`config.mk`:
```
export PLATFORM = asap7
export DESIGN_NAME = datapath_sequencer
export DESIGN_NICKNAME = d
export VERILOG_FILES = /design/src/rtl/datapath_sequencer.sv
export SDC_FILE = /design/constraint.sdc
export NUM_CORES = 1
export LEC_CHECK = 0
export ABC_AREA = 1
export BUFFER_PORTS_ARGS = -buffer_cell BUFx3_ASAP7_75t_R
export CAP_MARGIN = 20
export CORE_ASPECT_RATIO = 1.75
export CORE_MARGIN = 0.75
export CORE_UTILIZATION = 56
export CORNER = BC
export CTS_BUF_LIST = BUFx4_ASAP7_75t_R BUFx8_ASAP7_75t_R BUFx16f_ASAP7_75t_R
export DETAILED_ROUTE_END_ITERATION = 8
export GPL_TIMING_DRIVEN = 0
export PLACE_DENSITY = 0.78
export RECOVER_POWER = 25
export SYNTH_ARGS = -nofsm -noshare
export SYNTH_HDL_FRONTEND = slang
export SYNTH_SLANG_ARGS = --single-unit
```
`constraint.sdc`:
```
# times in ps, capacitances in fF
create_clock -name clk -period 245 [get_ports clk]
set_clock_uncertainty 20 [all_clocks]
set_input_delay 49 -clock clk [delete_from_list [all_inputs] [get_ports clk]]
set_output_delay 49 -clock clk [all_outputs]
set_load 1 [all_outputs]
```
`src/rtl/datapath_sequencer.sv`:
```
// Microprogrammed control unit: replays a small loadable micro-program into the
// datapath, one micro-op per cycle, with jumps, zero-flag branch and a loop counter.
//
// Ports:
//   clk, reset     rising-edge clock, asynchronous active-high reset
//   start          launch program at pc=0 (accepted in IDLE only)
//   zero           datapath status flag used by BRZ
//   prog_we        program write strobe (honoured in IDLE only)
//   prog_addr      program write address
//   prog_data      {op[2:0], k[K_W-1:0], cw[CW_W-1:0]}
//   ControlWord    registered control word to datapath
//   ConstantIn     registered constant to datapath
//   busy           high while the program runs
//   done           one-cycle pulse when the program ends
//   err            sticky illegal-opcode flag, cleared by the next accepted start
//
// Optional build macro DATAPATH_SEQ_STEP_EN adds input `step`: in RUN the
// sequencer only advances on edges where step=1.

module datapath_sequencer #(
   parameter int ADDR_W = 4,
   parameter int CW_W   = 13,
   parameter int K_W    = 4
) (
   input  logic                    clk,
   input  logic                    reset,
   input  logic                    start,
   input  logic                    zero,
`ifdef DATAPATH_SEQ_STEP_EN
   input  logic                    step,
`endif
   input  logic                    prog_we,
   input  logic [ADDR_W-1:0]       prog_addr,
   input  logic [3+K_W+CW_W-1:0]   prog_data,
   output logic [CW_W-1:0]         ControlWord,
   output logic [K_W-1:0]          ConstantIn,
   output logic                    busy,
   output logic                    done,
   output logic                    err
);

   localparam int PW    = 3 + K_W + CW_W;
   localparam int DEPTH = 1 << ADDR_W;

   localparam logic [2:0] OP_EXEC   = 3'b000;
   localparam logic [2:0] OP_JMP    = 3'b001;
   localparam logic [2:0] OP_BRZ    = 3'b010;
   localparam logic [2:0] OP_SETCNT = 3'b011;
   localparam logic [2:0] OP_DJNZ   = 3'b100;
   localparam logic [2:0] OP_HALT   = 3'b101;

   typedef enum logic {
      S_IDLE,
      S_RUN
   } state_t;

   state_t            state, state_n;
   logic [ADDR_W-1:0] pc, pc_n;
   logic [K_W-1:0]    cnt, cnt_n;
   logic [CW_W-1:0]   cw_n;
   logic [K_W-1:0]    k_n;
   logic              busy_n, done_n, err_n;

   logic [PW-1:0]     mem [DEPTH];
   logic [PW-1:0]     instr;
   logic [2:0]        op;
   logic [K_W-1:0]    k_fld;
   logic [CW_W-1:0]   cw_fld;
   logic [ADDR_W-1:0] tgt;
   logic [ADDR_W-1:0] pc_inc;
   logic [K_W-1:0]    cnt_dec;
   logic              advance;

`ifdef DATAPATH_SEQ_STEP_EN
   assign advance = step;
`else
   assign advance = 1'b1;
`endif

   // Asynchronous read: the word at pc is decoded and committed on the same edge.
   assign instr   = mem[pc];
   assign op      = instr[PW-1 -: 3];
   assign k_fld   = instr[CW_W +: K_W];
   assign cw_fld  = instr[CW_W-1:0];
   assign tgt     = k_fld[ADDR_W-1:0];
   assign pc_inc  = pc + 1'b1;
   assign cnt_dec = cnt - 1'b1;

   // Program memory is deliberately not reset; writes only land while idle.
   always_ff @(posedge clk) begin
      if (prog_we && (state == S_IDLE)) begin
         mem[prog_addr] <= prog_data;
      end
   end

   always_ff @(posedge clk or posedge reset) begin
      if (reset) begin
         state       <= S_IDLE;
         pc          <= '0;
         cnt         <= '0;
         ControlWord <= '0;
         ConstantIn  <= '0;
         busy        <= 1'b0;
         done        <= 1'b0;
         err         <= 1'b0;
      end else begin
         state       <= state_n;
         pc          <= pc_n;
         cnt         <= cnt_n;
         ControlWord <= cw_n;
         ConstantIn  <= k_n;
         busy        <= busy_n;
         done        <= done_n;
         err         <= err_n;
      end
   end

   always_comb begin
      state_n = state;
      pc_n    = pc;
      cnt_n   = cnt;
      cw_n    = '0;
      k_n     = '0;
      busy_n  = busy;
      done_n  = 1'b0;
      err_n   = err;

      unique case (state)
         S_IDLE: begin
            if (start) begin
               state_n = S_RUN;
               pc_n    = '0;
               err_n   = 1'b0;
               busy_n  = 1'b1;
            end
         end

         S_RUN: begin
            if (!advance) begin
               // Stalled: no register write in the datapath, constant held.
               k_n = ConstantIn;
            end else begin
               pc_n = pc_inc;
               unique case (op)
                  OP_EXEC: begin
                     cw_n = cw_fld;
                     k_n  = k_fld;
                  end
                  OP_JMP: begin
                     pc_n = tgt;
                  end
                  OP_BRZ: begin
                     if (zero) begin
                        pc_n = tgt;
                     end
                  end
                  OP_SETCNT: begin
                     cnt_n = k_fld;
                  end
                  OP_DJNZ: begin
                     // Loop back while the decremented count is non-zero;
                     // an already-zero counter simply falls through.
                     if (cnt != '0) begin
                        cnt_n = cnt_dec;
                        if (cnt_dec != '0) begin
                           pc_n = tgt;
                        end
                     end
                  end
                  OP_HALT: begin
                     state_n = S_IDLE;
                     pc_n    = '0;
                     busy_n  = 1'b0;
                     done_n  = 1'b1;
                  end
                  default: begin
                     state_n = S_IDLE;
                     pc_n    = '0;
                     busy_n  = 1'b0;
                     done_n  = 1'b1;
                     err_n   = 1'b1;
                  end
               endcase
            end
         end

         default: begin
            state_n = S_IDLE;
         end
      endcase
   end

endmodule

```
==> flow_summary.json, run 1 <==
{
  "syn-instance-count": 1911,
  "route.m3.wl_um": 3710,
  "clockBufferDepth": 3,
  "ys_types": 39,
  "layout_common_cells": "DFFHQNx1, NAND2x1, AO21x1, OA21x2, INVx1",
  "dieArea_um2": 508,
  "layout-drive-gt1-share": 0.294,
  "via_per_inst": 7.74,
  "hold_ws_ps": 3.58,
  "root_buffer": "BUFx8",
  "netlist.area_leader.share": 0.379,
  "peakVddDrop_v": 0.0178,
  "critPathSlowestCell": "DFFASRHQNx1",
  "vias": 17935,
  "min_period_ps": 293,
  "ios": 49,
  "syn_area_per_cell_um2": 0.129,
  "rsz0062_at_grt": "true",
  "reg2reg_depth": 14,
  "clock.fmax_ghz": 3.42,
  "critPathCaptureType": "flip-flop",
  "die_h_um": 29.3,
  "first_global_vias": 16454,
  "synth.area.top_cells": "DFFHQNx1, OA21x2, NAND2x1",
  "maxCapViolations": 0,
  "path_max_fanout": 10,
  "violations": "negative setup slack",
  "post-route-period-util": 1.19,
  "p_comb_frac": 0.490,
  "critPathArrivalTime_ps": 328,
  "crit_type": "flip-flop to flip-flop",
  "dr_wl_m4_um": 641,
  "totalWireLength_um": 6630,
  "grt_use_total": 0.156,
  "p_sw_frac": 0.372,
  "nNetsFinal": 2132,
  "grt_max_degree": 30,
  "start_kind": "flip-flop",
  "ys_seq_area_frac": 0.423,
  "std_cell_rows": 102,
  "chipWidth_um": 17.4,
  "switching_power_w": 0.00405,
  "grt-ovfl-total": 0,
  "place.gp.congestion": 0.618,
  "yosysTopAreaCell": "DFFHQNx1",
  "powerDensity_nw_per_um2": 39700,
  "worst_slack_ps": -47.7,
  "hpwl_um": 4720,
  "setup_violations": 29,
  "cp.required_ps": 280,
  "max_stage_delay_ps": 51,
  "port_buffers": 46,
  "firstDrtPassIters": 4,
  "intPower_w": 0.00684,
  "maxSlewHeadroom": 0.326,
  "tns_ps": -1030,
  "dpl.cell_count": 2189,
  "ys_ff_latch": 349,
  "min_delay_path_depth": 4,
  "pwr-share-clk": 0.134,
  "diodes": 0,
  "worstPathBufferInverterCount": 4,
  "status": "complete, but fails checks",
  "area_growth_pct": 11.4,
  "start_util": 0.566,
  "pwr-share-seq": 0.377,
  "crit_family": "simple AND/OR/NAND/NOR gates",
  "wl_m2_um": 1930,
  "clk-insertion-delay-late_ps": 71,
  "hp-class": "input port to flip-flop",
  "tritoncts": "built",
  "synth_area_um2": 246,
  "path_depth": 14,
  "finalHoldViolCount": 0,
  "wl_per_cell_um": 2.86,
  "cts.sinks": 349,
  "crit_path_cell_trace": "BUFx12 > BUFx12f > NOR2x1 > OAI21x1 > AOI21x1 > OAI21x1 > NAND2x2 > NAND3x2 > INVx4 > BUFx6f > NAND2x1 > NAND2x1 > OAI21x1 > NAND2x1",
  "final_common_cell": "DFFHQNx1",
  "drc": 0,
  "ys_warn_count": 1,
  "top_layer_used": "M5",
  "cts_made_buffers": 17,
  "path_clk_slew_ps": 18,
  "power_leakage_nw": 165,
  "total_power_w": 0.0109,
  "drt_iter0_markers": 324,
  "htreeDepth": 1,
  "core-area_um2": 436,
  "worstMarginPinSlew_ps": 216,
  "grt_pass1_wl_um": 9620,
  "fin_cells": 2318,
  "drv_slew": 0,
  "ant_nets": 0
}
## power by group through the flow
stage | registers, W | logic [W] | clock network [W]
floorplan | 0.00414 | 0.00416 | 0
global placement | 0.00417 | 0.00476 | 0
detailed placement | 0.00418 | 0.00480 | 0
CTS | 0.00411 | 0.00525 | 0.00145
global route | 0.00414 | 0.00551 | 0.00150
finish | 0.00410 | 0.00533 | 0.00146
## layout make-up
cell class | count | area [µm²]
clock inverters | 8 | 0.685
multi-input cells | 1184 | 121
plain buffers | 147 | 13.2
inverters | 230 | 10.4
well taps | 204 | 5.95
tie cells | 29 | 1.27
clock buffers | 22 | 5.89
repair inverters | 1 | 0.0583
repair buffers | 144 | 12.4
flip-flops and latches | 349 | 104
fillers | 2303 | 161
## final timing paths
check	from	end	slack (ps)
min reg2reg	busy	busy	21
max reg2reg	pc[0]	pc[2]	-48
max	pc[0]	pc[2]	-48
min in group asynchronous	reset	ConstantIn[1]	15
min	prog_data[14]	mem[14][14]	4
max in group asynchronous	reset	ControlWord[2]	153
## registers in the layout (all words and copies together), names as in the netlist
register and count:
ControlWord 13, mem 320, err 1, ConstantIn 4, busy 1, cnt 4
state 1, pc 4, done 1
## repair_timing
action,CTS,global route
hold buffers,52,1
setup endpoints to repair,28,30
hold endpoints to repair,150,2
setup buffers,36,2
gates cloned,7,1
pin swaps,28,10
resized for setup,64,7
## synthesized netlist by cell type, drive strengths merged
library cell / instances
DFFHQN: 320
NAND2: 244
INV: 230
AO21: 223
OA21: 223
NOR2: 222
BUF: 147
OAI21: 73
AOI21: 65
AO221: 35
DFFASRHQN: 29
OAI22: 26
AOI211: 19
AND2: 13
AO32: 6
OA211: 6
AND3: 5
NAND3: 5
XOR2: 5
AOI221: 4
AO22: 3
NOR3: 3
OA22: 2
OR2: 1
OR4: 1
TIEHI: 1
## logic make-up (layout without fill, tap and decap cells)
kind of cell / after synthesis / after routing / share of synthesized area
AND/OR/NAND/NOR: 494 / 494 / 0.184
buffers and inverters: 377 / 552 / 0.0910
flip-flops: 349 / 349 / 0.423
AO/OA/AOI/OAI: 685 / 685 / 0.298
other: 1 / 29 / 0.000177
XOR/XNOR: 5 / 5 / 0.00325
## stage by stage
step	setup slack, ps	cell area, µm²	utilization
after CTS	-34.9	274	0.630
after global routing	-51.3	275	0.630
after detailed placement	-65.1	258	0.592
final	-47.7	275	0.630
after floorplan	-28.8	248	-
after global placement	-62.4	258	0.592
## per-layer routing
metal	GRT usage	vias up
M7	0	-
M6	0	0
M5	0.0544	0
M4	0.0216	208
M3	0.372	1269
M2	0.300	9897
M1	-	6561
## tightest hold or removal path: cells and delay by family
family,cells,cell delay (ps)
buffers and inverters,3,40
AO/OA/AOI/OAI,1,17
Note: power is estimated with default switching activity, not from simulation.
==> run 2: changes to the inputs <==
--- a/config.mk
+++ b/config.mk
@@ -7,7 +7,7 @@
 export LEC_CHECK = 0
 export ABC_AREA = 1
 export BUFFER_PORTS_ARGS = -buffer_cell BUFx3_ASAP7_75t_R
-export CAP_MARGIN = 20
+export CAP_MARGIN = 30
 export CORE_ASPECT_RATIO = 1.75
 export CORE_MARGIN = 0.75
 export CORE_UTILIZATION = 56
@@ -17,6 +17,7 @@
 export GPL_TIMING_DRIVEN = 0
 export PLACE_DENSITY = 0.78
 export RECOVER_POWER = 25
+export SKIP_CTS_REPAIR_TIMING = 1
 export SYNTH_ARGS = -nofsm -noshare
 export SYNTH_HDL_FRONTEND = slang
 export SYNTH_SLANG_ARGS = --single-unit
==> run 2 against run 1 <==
Net effect:
- the flow still finishes with violations (negative setup slack)
- highest routed layer is now M6
- register-to-register slack got worse by 7 ps
- final cell count decreased by 0.95%
- clock power decreased by 3%
- worst setup slack got worse by 7.2 ps
- first-iteration DRC count decreased by 8.0%
- via count decreased by 1.1%
- combinational power decreased by 4.5%
- largest power group unchanged
- sequential power about the same
- fmax decreased by 2.4%
- final area decreased by 1.5%
==> flow_summary.json, run 2 (synthesis gave the netlist of run 1 again) <==
{
  "status": "complete, but fails checks",
  "violations": "negative setup slack",
  "ant_nets": 0,
  "area_growth_pct": 9.73,
  "nFillCells": 2273,
  "critPathArrivalTime_ps": 335,
  "crit_path_cell_trace": "INVx3 > BUFx6f > BUFx2 > AOI21x1 > OAI21x1 > AOI21x1 > NOR2x2 > INVx2 > NAND3x1 > NAND2x1 > OAI21x1 > NAND2x1",
  "power_leakage_nw": 160,
  "wl_per_cell_um": 2.84,
  "layout_common_cells": "DFFHQNx1, NAND2x1, INVx1, AO21x1, OA21x2",
  "p_comb_frac": 0.480,
  "hpwl_um": 4710,
  "critPathSlowestCell": "DFFASRHQNx1",
  "intPower_w": 0.00665,
  "rsz0062_at_grt": "true",
  "worstPathBufferInverterCount": 4,
  "r2r_slack_ps": -55,
  "peakVddDrop_v": 0.0163,
  "die_h_um": 29.3,
  "pwr-share-seq": 0.387,
  "reg_top3": "mem x320, ControlWord x13",
  "chipWidth_um": 17.4,
  "final_common_cell": "DFFHQNx1",
  "min_period_ps": 300,
  "regMostFlops": "mem",
  "htreeDepth": 1,
  "start_util": 0.566,
  "powerDensity_nw_per_um2": 39200,
  "grt_max_degree": 29,
  "route.m3.wl_um": 3610,
  "wl_m2_um": 1950,
  "tritoncts": "built",
  "cts.sinks": 349,
  "totalWireLength_um": 6510,
  "clockBufferDepth": 3,
  "pwr-share-clk": 0.133,
  "worstMarginPinSlew_ps": 92.4,
  "nNetsFinal": 2110,
  "clk-insertion-delay-late_ps": 69,
  "hp-class": "input port to flip-flop",
  "path_max_fanout": 10,
  "maxSlewHeadroom": 0.711,
  "vias": 17742,
  "p_sw_frac": 0.373,
  "drv_slew": 0,
  "first_global_vias": 15699,
  "drc": 0,
  "grt_use_total": 0.151,
  "grt_pass1_wl_um": 9300,
  "path_clk_slew_ps": 17,
  "post-route-period-util": 1.22,
  "cts_made_buffers": 17,
  "place.gp.congestion": 0.618,
  "critPathCaptureType": "flip-flop",
  "switching_power_w": 0.00396,
  "dr_wl_m4_um": 613,
  "crit_type": "flip-flop to flip-flop",
  "setup_violations": 29,
  "ios": 49,
  "dp_slack_ps": -64.7,
  "core-area_um2": 436,
  "firstDrtPassIters": 5,
  "max_stage_delay_ps": 56,
  "std_cell_rows": 102,
  "clock.fmax_ghz": 3.33,
  "diodes": 0,
  "grt-ovfl-total": 0,
  "start_kind": "flip-flop",
  "cp.required_ps": 280,
  "tns_ps": -1252,
  "drt_iter0_markers": 298,
  "root_buffer": "BUFx8",
  "layout-drive-gt1-share": 0.279,
  "via_per_inst": 7.73,
  "crit_family": "buffers and inverters",
  "port_buffers": 46,
  "worst_slack_ps": -54.9,
  "largest_reg_flops": 320,
  "finalHoldViolCount": 0,
  "maxCapViolations": 0,
  "dieArea_um2": 508
}
-- run 2: changes by cell type in the layout (fill, tap and decap cells not counted), sizes merged --
cell	delta
BUF	-21
INV	-1
-- run 2: worst reg2reg max path, stage by stage (launching register included) --
cell and delay [ps]:
DFFASRHQNx1 56, INVx3 20, BUFx6f 26, BUFx2 34
AOI21x1 24, OAI21x1 12, AOI21x1 18, NOR2x2 19
INVx2 17, NAND3x1 9, NAND2x1 13, OAI21x1 9
NAND2x1 10
-- run 2: per-stage QoR --
stage	hold slack (ps)	total power [W]	area, µm²	util	cells
2_1_floorplan	18.1	0.00830	248	-	1939
3_3_place_gp	19.0	0.00893	258	0.592	2189
3_5_place_dp	20.7	0.00898	258	0.593	2191
4_1_cts	-26.9	0.0103	265	0.607	2221
5_1_grt	1.48	0.0109	270	0.621	2296
6_report	3.56	0.0106	270	0.621	2296
-- run 2: path summary, 6_finish.rpt --
kind | start | endpoint | cells after the start
max in group asynchronous | reset | pc[3] | 5
worst min register to register | busy | busy | 1
min in group asynchronous | reset | cnt[2] | 5
worst max-delay path | pc[0] | pc[3] | 12
worst min-delay path | start | err | 5
worst max register to register | pc[0] | pc[3] | 12
-- run 2: metal layers --
| layer | part of all wire | vias to the layer above | track usage |
|---|---|---|---|
| M6 | 0.00046 | 0 | 0 |
| M3 | 0.55 | 1248 | 0.353 |
| M1 | - | 6518 | - |
| M5 | 0.050 | 4 | 0.0559 |
| M7 | 0 | - | 0 |
| M4 | 0.094 | 185 | 0.0197 |
| M2 | 0.30 | 9787 | 0.296 |
-- run 2: area by class of cell --
class | instances | area, µm² | area share
sequential | 349 | 104 | 0.386
clock inverter | 8 | 0.700 | 0.00259
tie | 29 | 1.27 | 0.00469
inverter | 230 | 10.2 | 0.0379
buffer | 147 | 12.5 | 0.0463
timing repair buffer | 123 | 9.89 | 0.0365
tap | 204 | 5.95 | 0.0220
multi-input combinational | 1184 | 120 | 0.444
clock buffer | 22 | 5.60 | 0.0207
-- run 2: power by group through the flow --
stage	combinational (W)	sequential, W	clock (W)
floorplan	0.00416	0.00414	0
global placement	0.00476	0.00417	0
detailed placement	0.00480	0.00418	0
CTS	0.00482	0.00410	0.00141
global route	0.00526	0.00414	0.00146
finish	0.00509	0.00410	0.00142
==> run 3: changes to the inputs <==
--- a/config.mk
+++ b/config.mk
@@ -10,12 +10,12 @@
 export CAP_MARGIN = 30
 export CORE_ASPECT_RATIO = 1.75
 export CORE_MARGIN = 0.75
-export CORE_UTILIZATION = 56
+export CORE_UTILIZATION = 65
 export CORNER = BC
 export CTS_BUF_LIST = BUFx4_ASAP7_75t_R BUFx8_ASAP7_75t_R BUFx16f_ASAP7_75t_R
 export DETAILED_ROUTE_END_ITERATION = 8
 export GPL_TIMING_DRIVEN = 0
-export PLACE_DENSITY = 0.78
+export PLACE_DENSITY = 0.85
 export RECOVER_POWER = 25
 export SKIP_CTS_REPAIR_TIMING = 1
 export SYNTH_ARGS = -nofsm -noshare
==> constraint.sdc (replaced) <==
# times in ps, capacitances in fF
create_clock -name clk -period 385 [get_ports clk]
set_clock_uncertainty 20 [all_clocks]
set_input_delay 77 -clock clk [delete_from_list [all_inputs] [get_ports clk]]
set_output_delay 77 -clock clk [all_outputs]
set_load 1 [all_outputs]
==> run 3 against run 2 <==
Net effect:
- the run now ends clean
- first-iteration DRC count grew 28%
- largest power group unchanged
- critical path type unchanged
- utilization grew 8.0 points
- non-clock buffer count shrank 76
==> flow_summary.json, run 3 (synthesis gave the netlist of run 1 again) <==
{
  "place.gp.congestion": 0.631,
  "hold_ws_ps": 5.44,
  "p_sw_frac": 0.373,
  "firstDrtPassIters": 4,
  "drv_slew": 0,
  "maxCapViolations": 0,
  "crit_type": "flip-flop to flip-flop",
  "tritoncts": "built",
  "rsz0062_at_grt": "false",
  "layout-drive-gt1-share": 0.248,
  "ant_nets": 0,
  "wl_per_cell_um": 2.83,
  "p_comb_frac": 0.465,
  "port_buffers": 46,
  "post-route-period-util": 0.849,
  "dieArea_um2": 442,
  "die_h_um": 27.3,
  "hp-class": "input port to flip-flop",
  "switching_power_w": 0.00247,
  "first_global_vias": 15808,
  "pwr-share-clk": 0.140,
  "root_buffer": "BUFx8",
  "core-area_um2": 377,
  "reg_top3": "mem x320, ControlWord x13",
  "maxSlewHeadroom": 0.650,
  "finalHoldViolCount": 0,
  "path_max_fanout": 10,
  "cp.required_ps": 418,
  "path_clk_slew_ps": 16,
  "nNetsFinal": 2034,
  "power_leakage_nw": 156,
  "cts_made_buffers": 17,
  "max_stage_delay_ps": 58,
  "min_period_ps": 327,
  "grt_use_total": 0.170,
  "start_util": 0.654,
  "chipWidth_um": 16.2,
  "peakVddDrop_v": 0.00914,
  "clock.fmax_ghz": 3.06,
  "start_kind": "flip-flop",
  "drc": 0,
  "status": "complete, no violations",
  "path_depth": 13,
  "grt_max_degree": 30,
  "layout_common_cells": "DFFHQNx1, NAND2x1, INVx1, AO21x1, OA21x2",
  "totalWireLength_um": 6250,
  "cts.sinks": 349,
  "std_cell_rows": 95,
  "setup_violations": 0,
  "powerDensity_nw_per_um2": 25000,
  "vias": 17416,
  "hpwl_um": 4610,
  "via_per_inst": 7.90,
  "intPower_w": 0.00414,
  "nFillCells": 1942,
  "crit_family": "buffers and inverters",
  "worstPathBufferInverterCount": 4,
  "critPathArrivalTime_ps": 360,
  "regMostFlops": "mem",
  "drt_iter0_markers": 382,
  "htreeDepth": 1,
  "final_common_cell": "DFFHQNx1",
  "reg2reg_depth": 13,
  "worstMarginPinSlew_ps": 112,
  "pwr-share-seq": 0.395,
  "clockBufferDepth": 3,
  "largest_reg_flops": 320,
  "area_growth_pct": 7.14,
  "clk-insertion-delay-late_ps": 69,
  "grt_pass1_wl_um": 9090,
  "ios": 49,
  "diodes": 0,
  "critPathCaptureType": "flip-flop",
  "tns_ps": 0,
  "min_delay_path_depth": 3,
  "critPathSlowestCell": "DFFASRHQNx1",
  "grt-ovfl-total": 0,
  "crit_path_cell_trace": "BUFx12f > BUFx6f > BUFx2 > AO21x1 > AOI21x1 > OAI21x1 > AOI21x1 > NOR2x1 > INVx1 > NAND3x1 > NAND2x1 > OAI21x1 > NAND2x1"
}
-- run 3: cell count changes in the layout (fill, tap and decap cells not counted), moves of 3 or more --
| cell | delta |
|---|---|
| NOR2x2 | -5 |
| BUFx4f | -6 |
| INVx1 | +3 |
| BUFx3 | -10 |
| NOR2x1 | +5 |
| BUFx2 | -58 |
-- run 3: path summary, 6_finish.rpt --
| check | start | endpoint | slack [ps] |
|---|---|---|---|
| min reg2reg | busy | busy | 20 |
| max in group asynchronous | reset | ControlWord[0] | 258 |
| min | start | busy | 5 |
| max reg2reg | pc[0] | pc[3] | 58 |
| max | pc[0] | pc[3] | 58 |
| min in group asynchronous | reset | ConstantIn[1] | 15 |
-- run 3: final cells by class --
cell class / instances / area [µm²] / share of cell area
clock buffer: 22 / 6.04 / 0.0229
clock inverter: 7 / 0.714 / 0.00271
tap: 190 / 5.54 / 0.0210
inverter: 230 / 10.2 / 0.0386
multi-input combinational: 1184 / 120 / 0.453
buffer: 147 / 12.2 / 0.0463
sequential: 349 / 104 / 0.395
timing repair buffer: 47 / 4.08 / 0.0155
tie: 29 / 1.27 / 0.00480
-- run 3: stage by stage --
stage | setup slack [ps] | cell area (µm²) | util | std cells | power, W
finish | 58.1 | 264 | 0.701 | 2205 | 0.00660
global route | 53.1 | 264 | 0.701 | 2205 | 0.00675
floorplan | 111 | 248 | - | 1939 | 0.00527
CTS | 65.7 | 264 | 0.701 | 2204 | 0.00657
detailed placement | 69.7 | 257 | 0.683 | 2175 | 0.00569
global placement | 69.2 | 257 | 0.683 | 2175 | 0.00565
-- run 3: routing by layer --
metal  up-vias  wire [µm]  global-route usage
M4         179        639              0.0269
M6           3          2            0.000288
M2        9544       1790               0.321
M1        6365          -                   -
M3        1320       3440               0.402
M5           5        358              0.0673
M7           -         14             0.00229
-- run 3: worst register-to-register path, stage delays in order (launching register included) --
cell	delay, ps
DFFASRHQNx1	58
BUFx12f	24
BUFx6f	25
BUFx2	31
AO21x1	25
AOI21x1	11
OAI21x1	12
AOI21x1	15
NOR2x1	26
INVx1	26
NAND3x1	10
NAND2x1	13
OAI21x1	8
NAND2x1	10
-- run 3: power groups by stage --
stage | clock (W) | combinational (W) | sequential, W
finish | 0.000925 | 0.00307 | 0.00261
global placement | 0 | 0.00300 | 0.00265
floorplan | 0 | 0.00264 | 0.00263
global route | 0.000953 | 0.00317 | 0.00263
CTS | 0.000920 | 0.00304 | 0.00261
detailed placement | 0 | 0.00303 | 0.00266
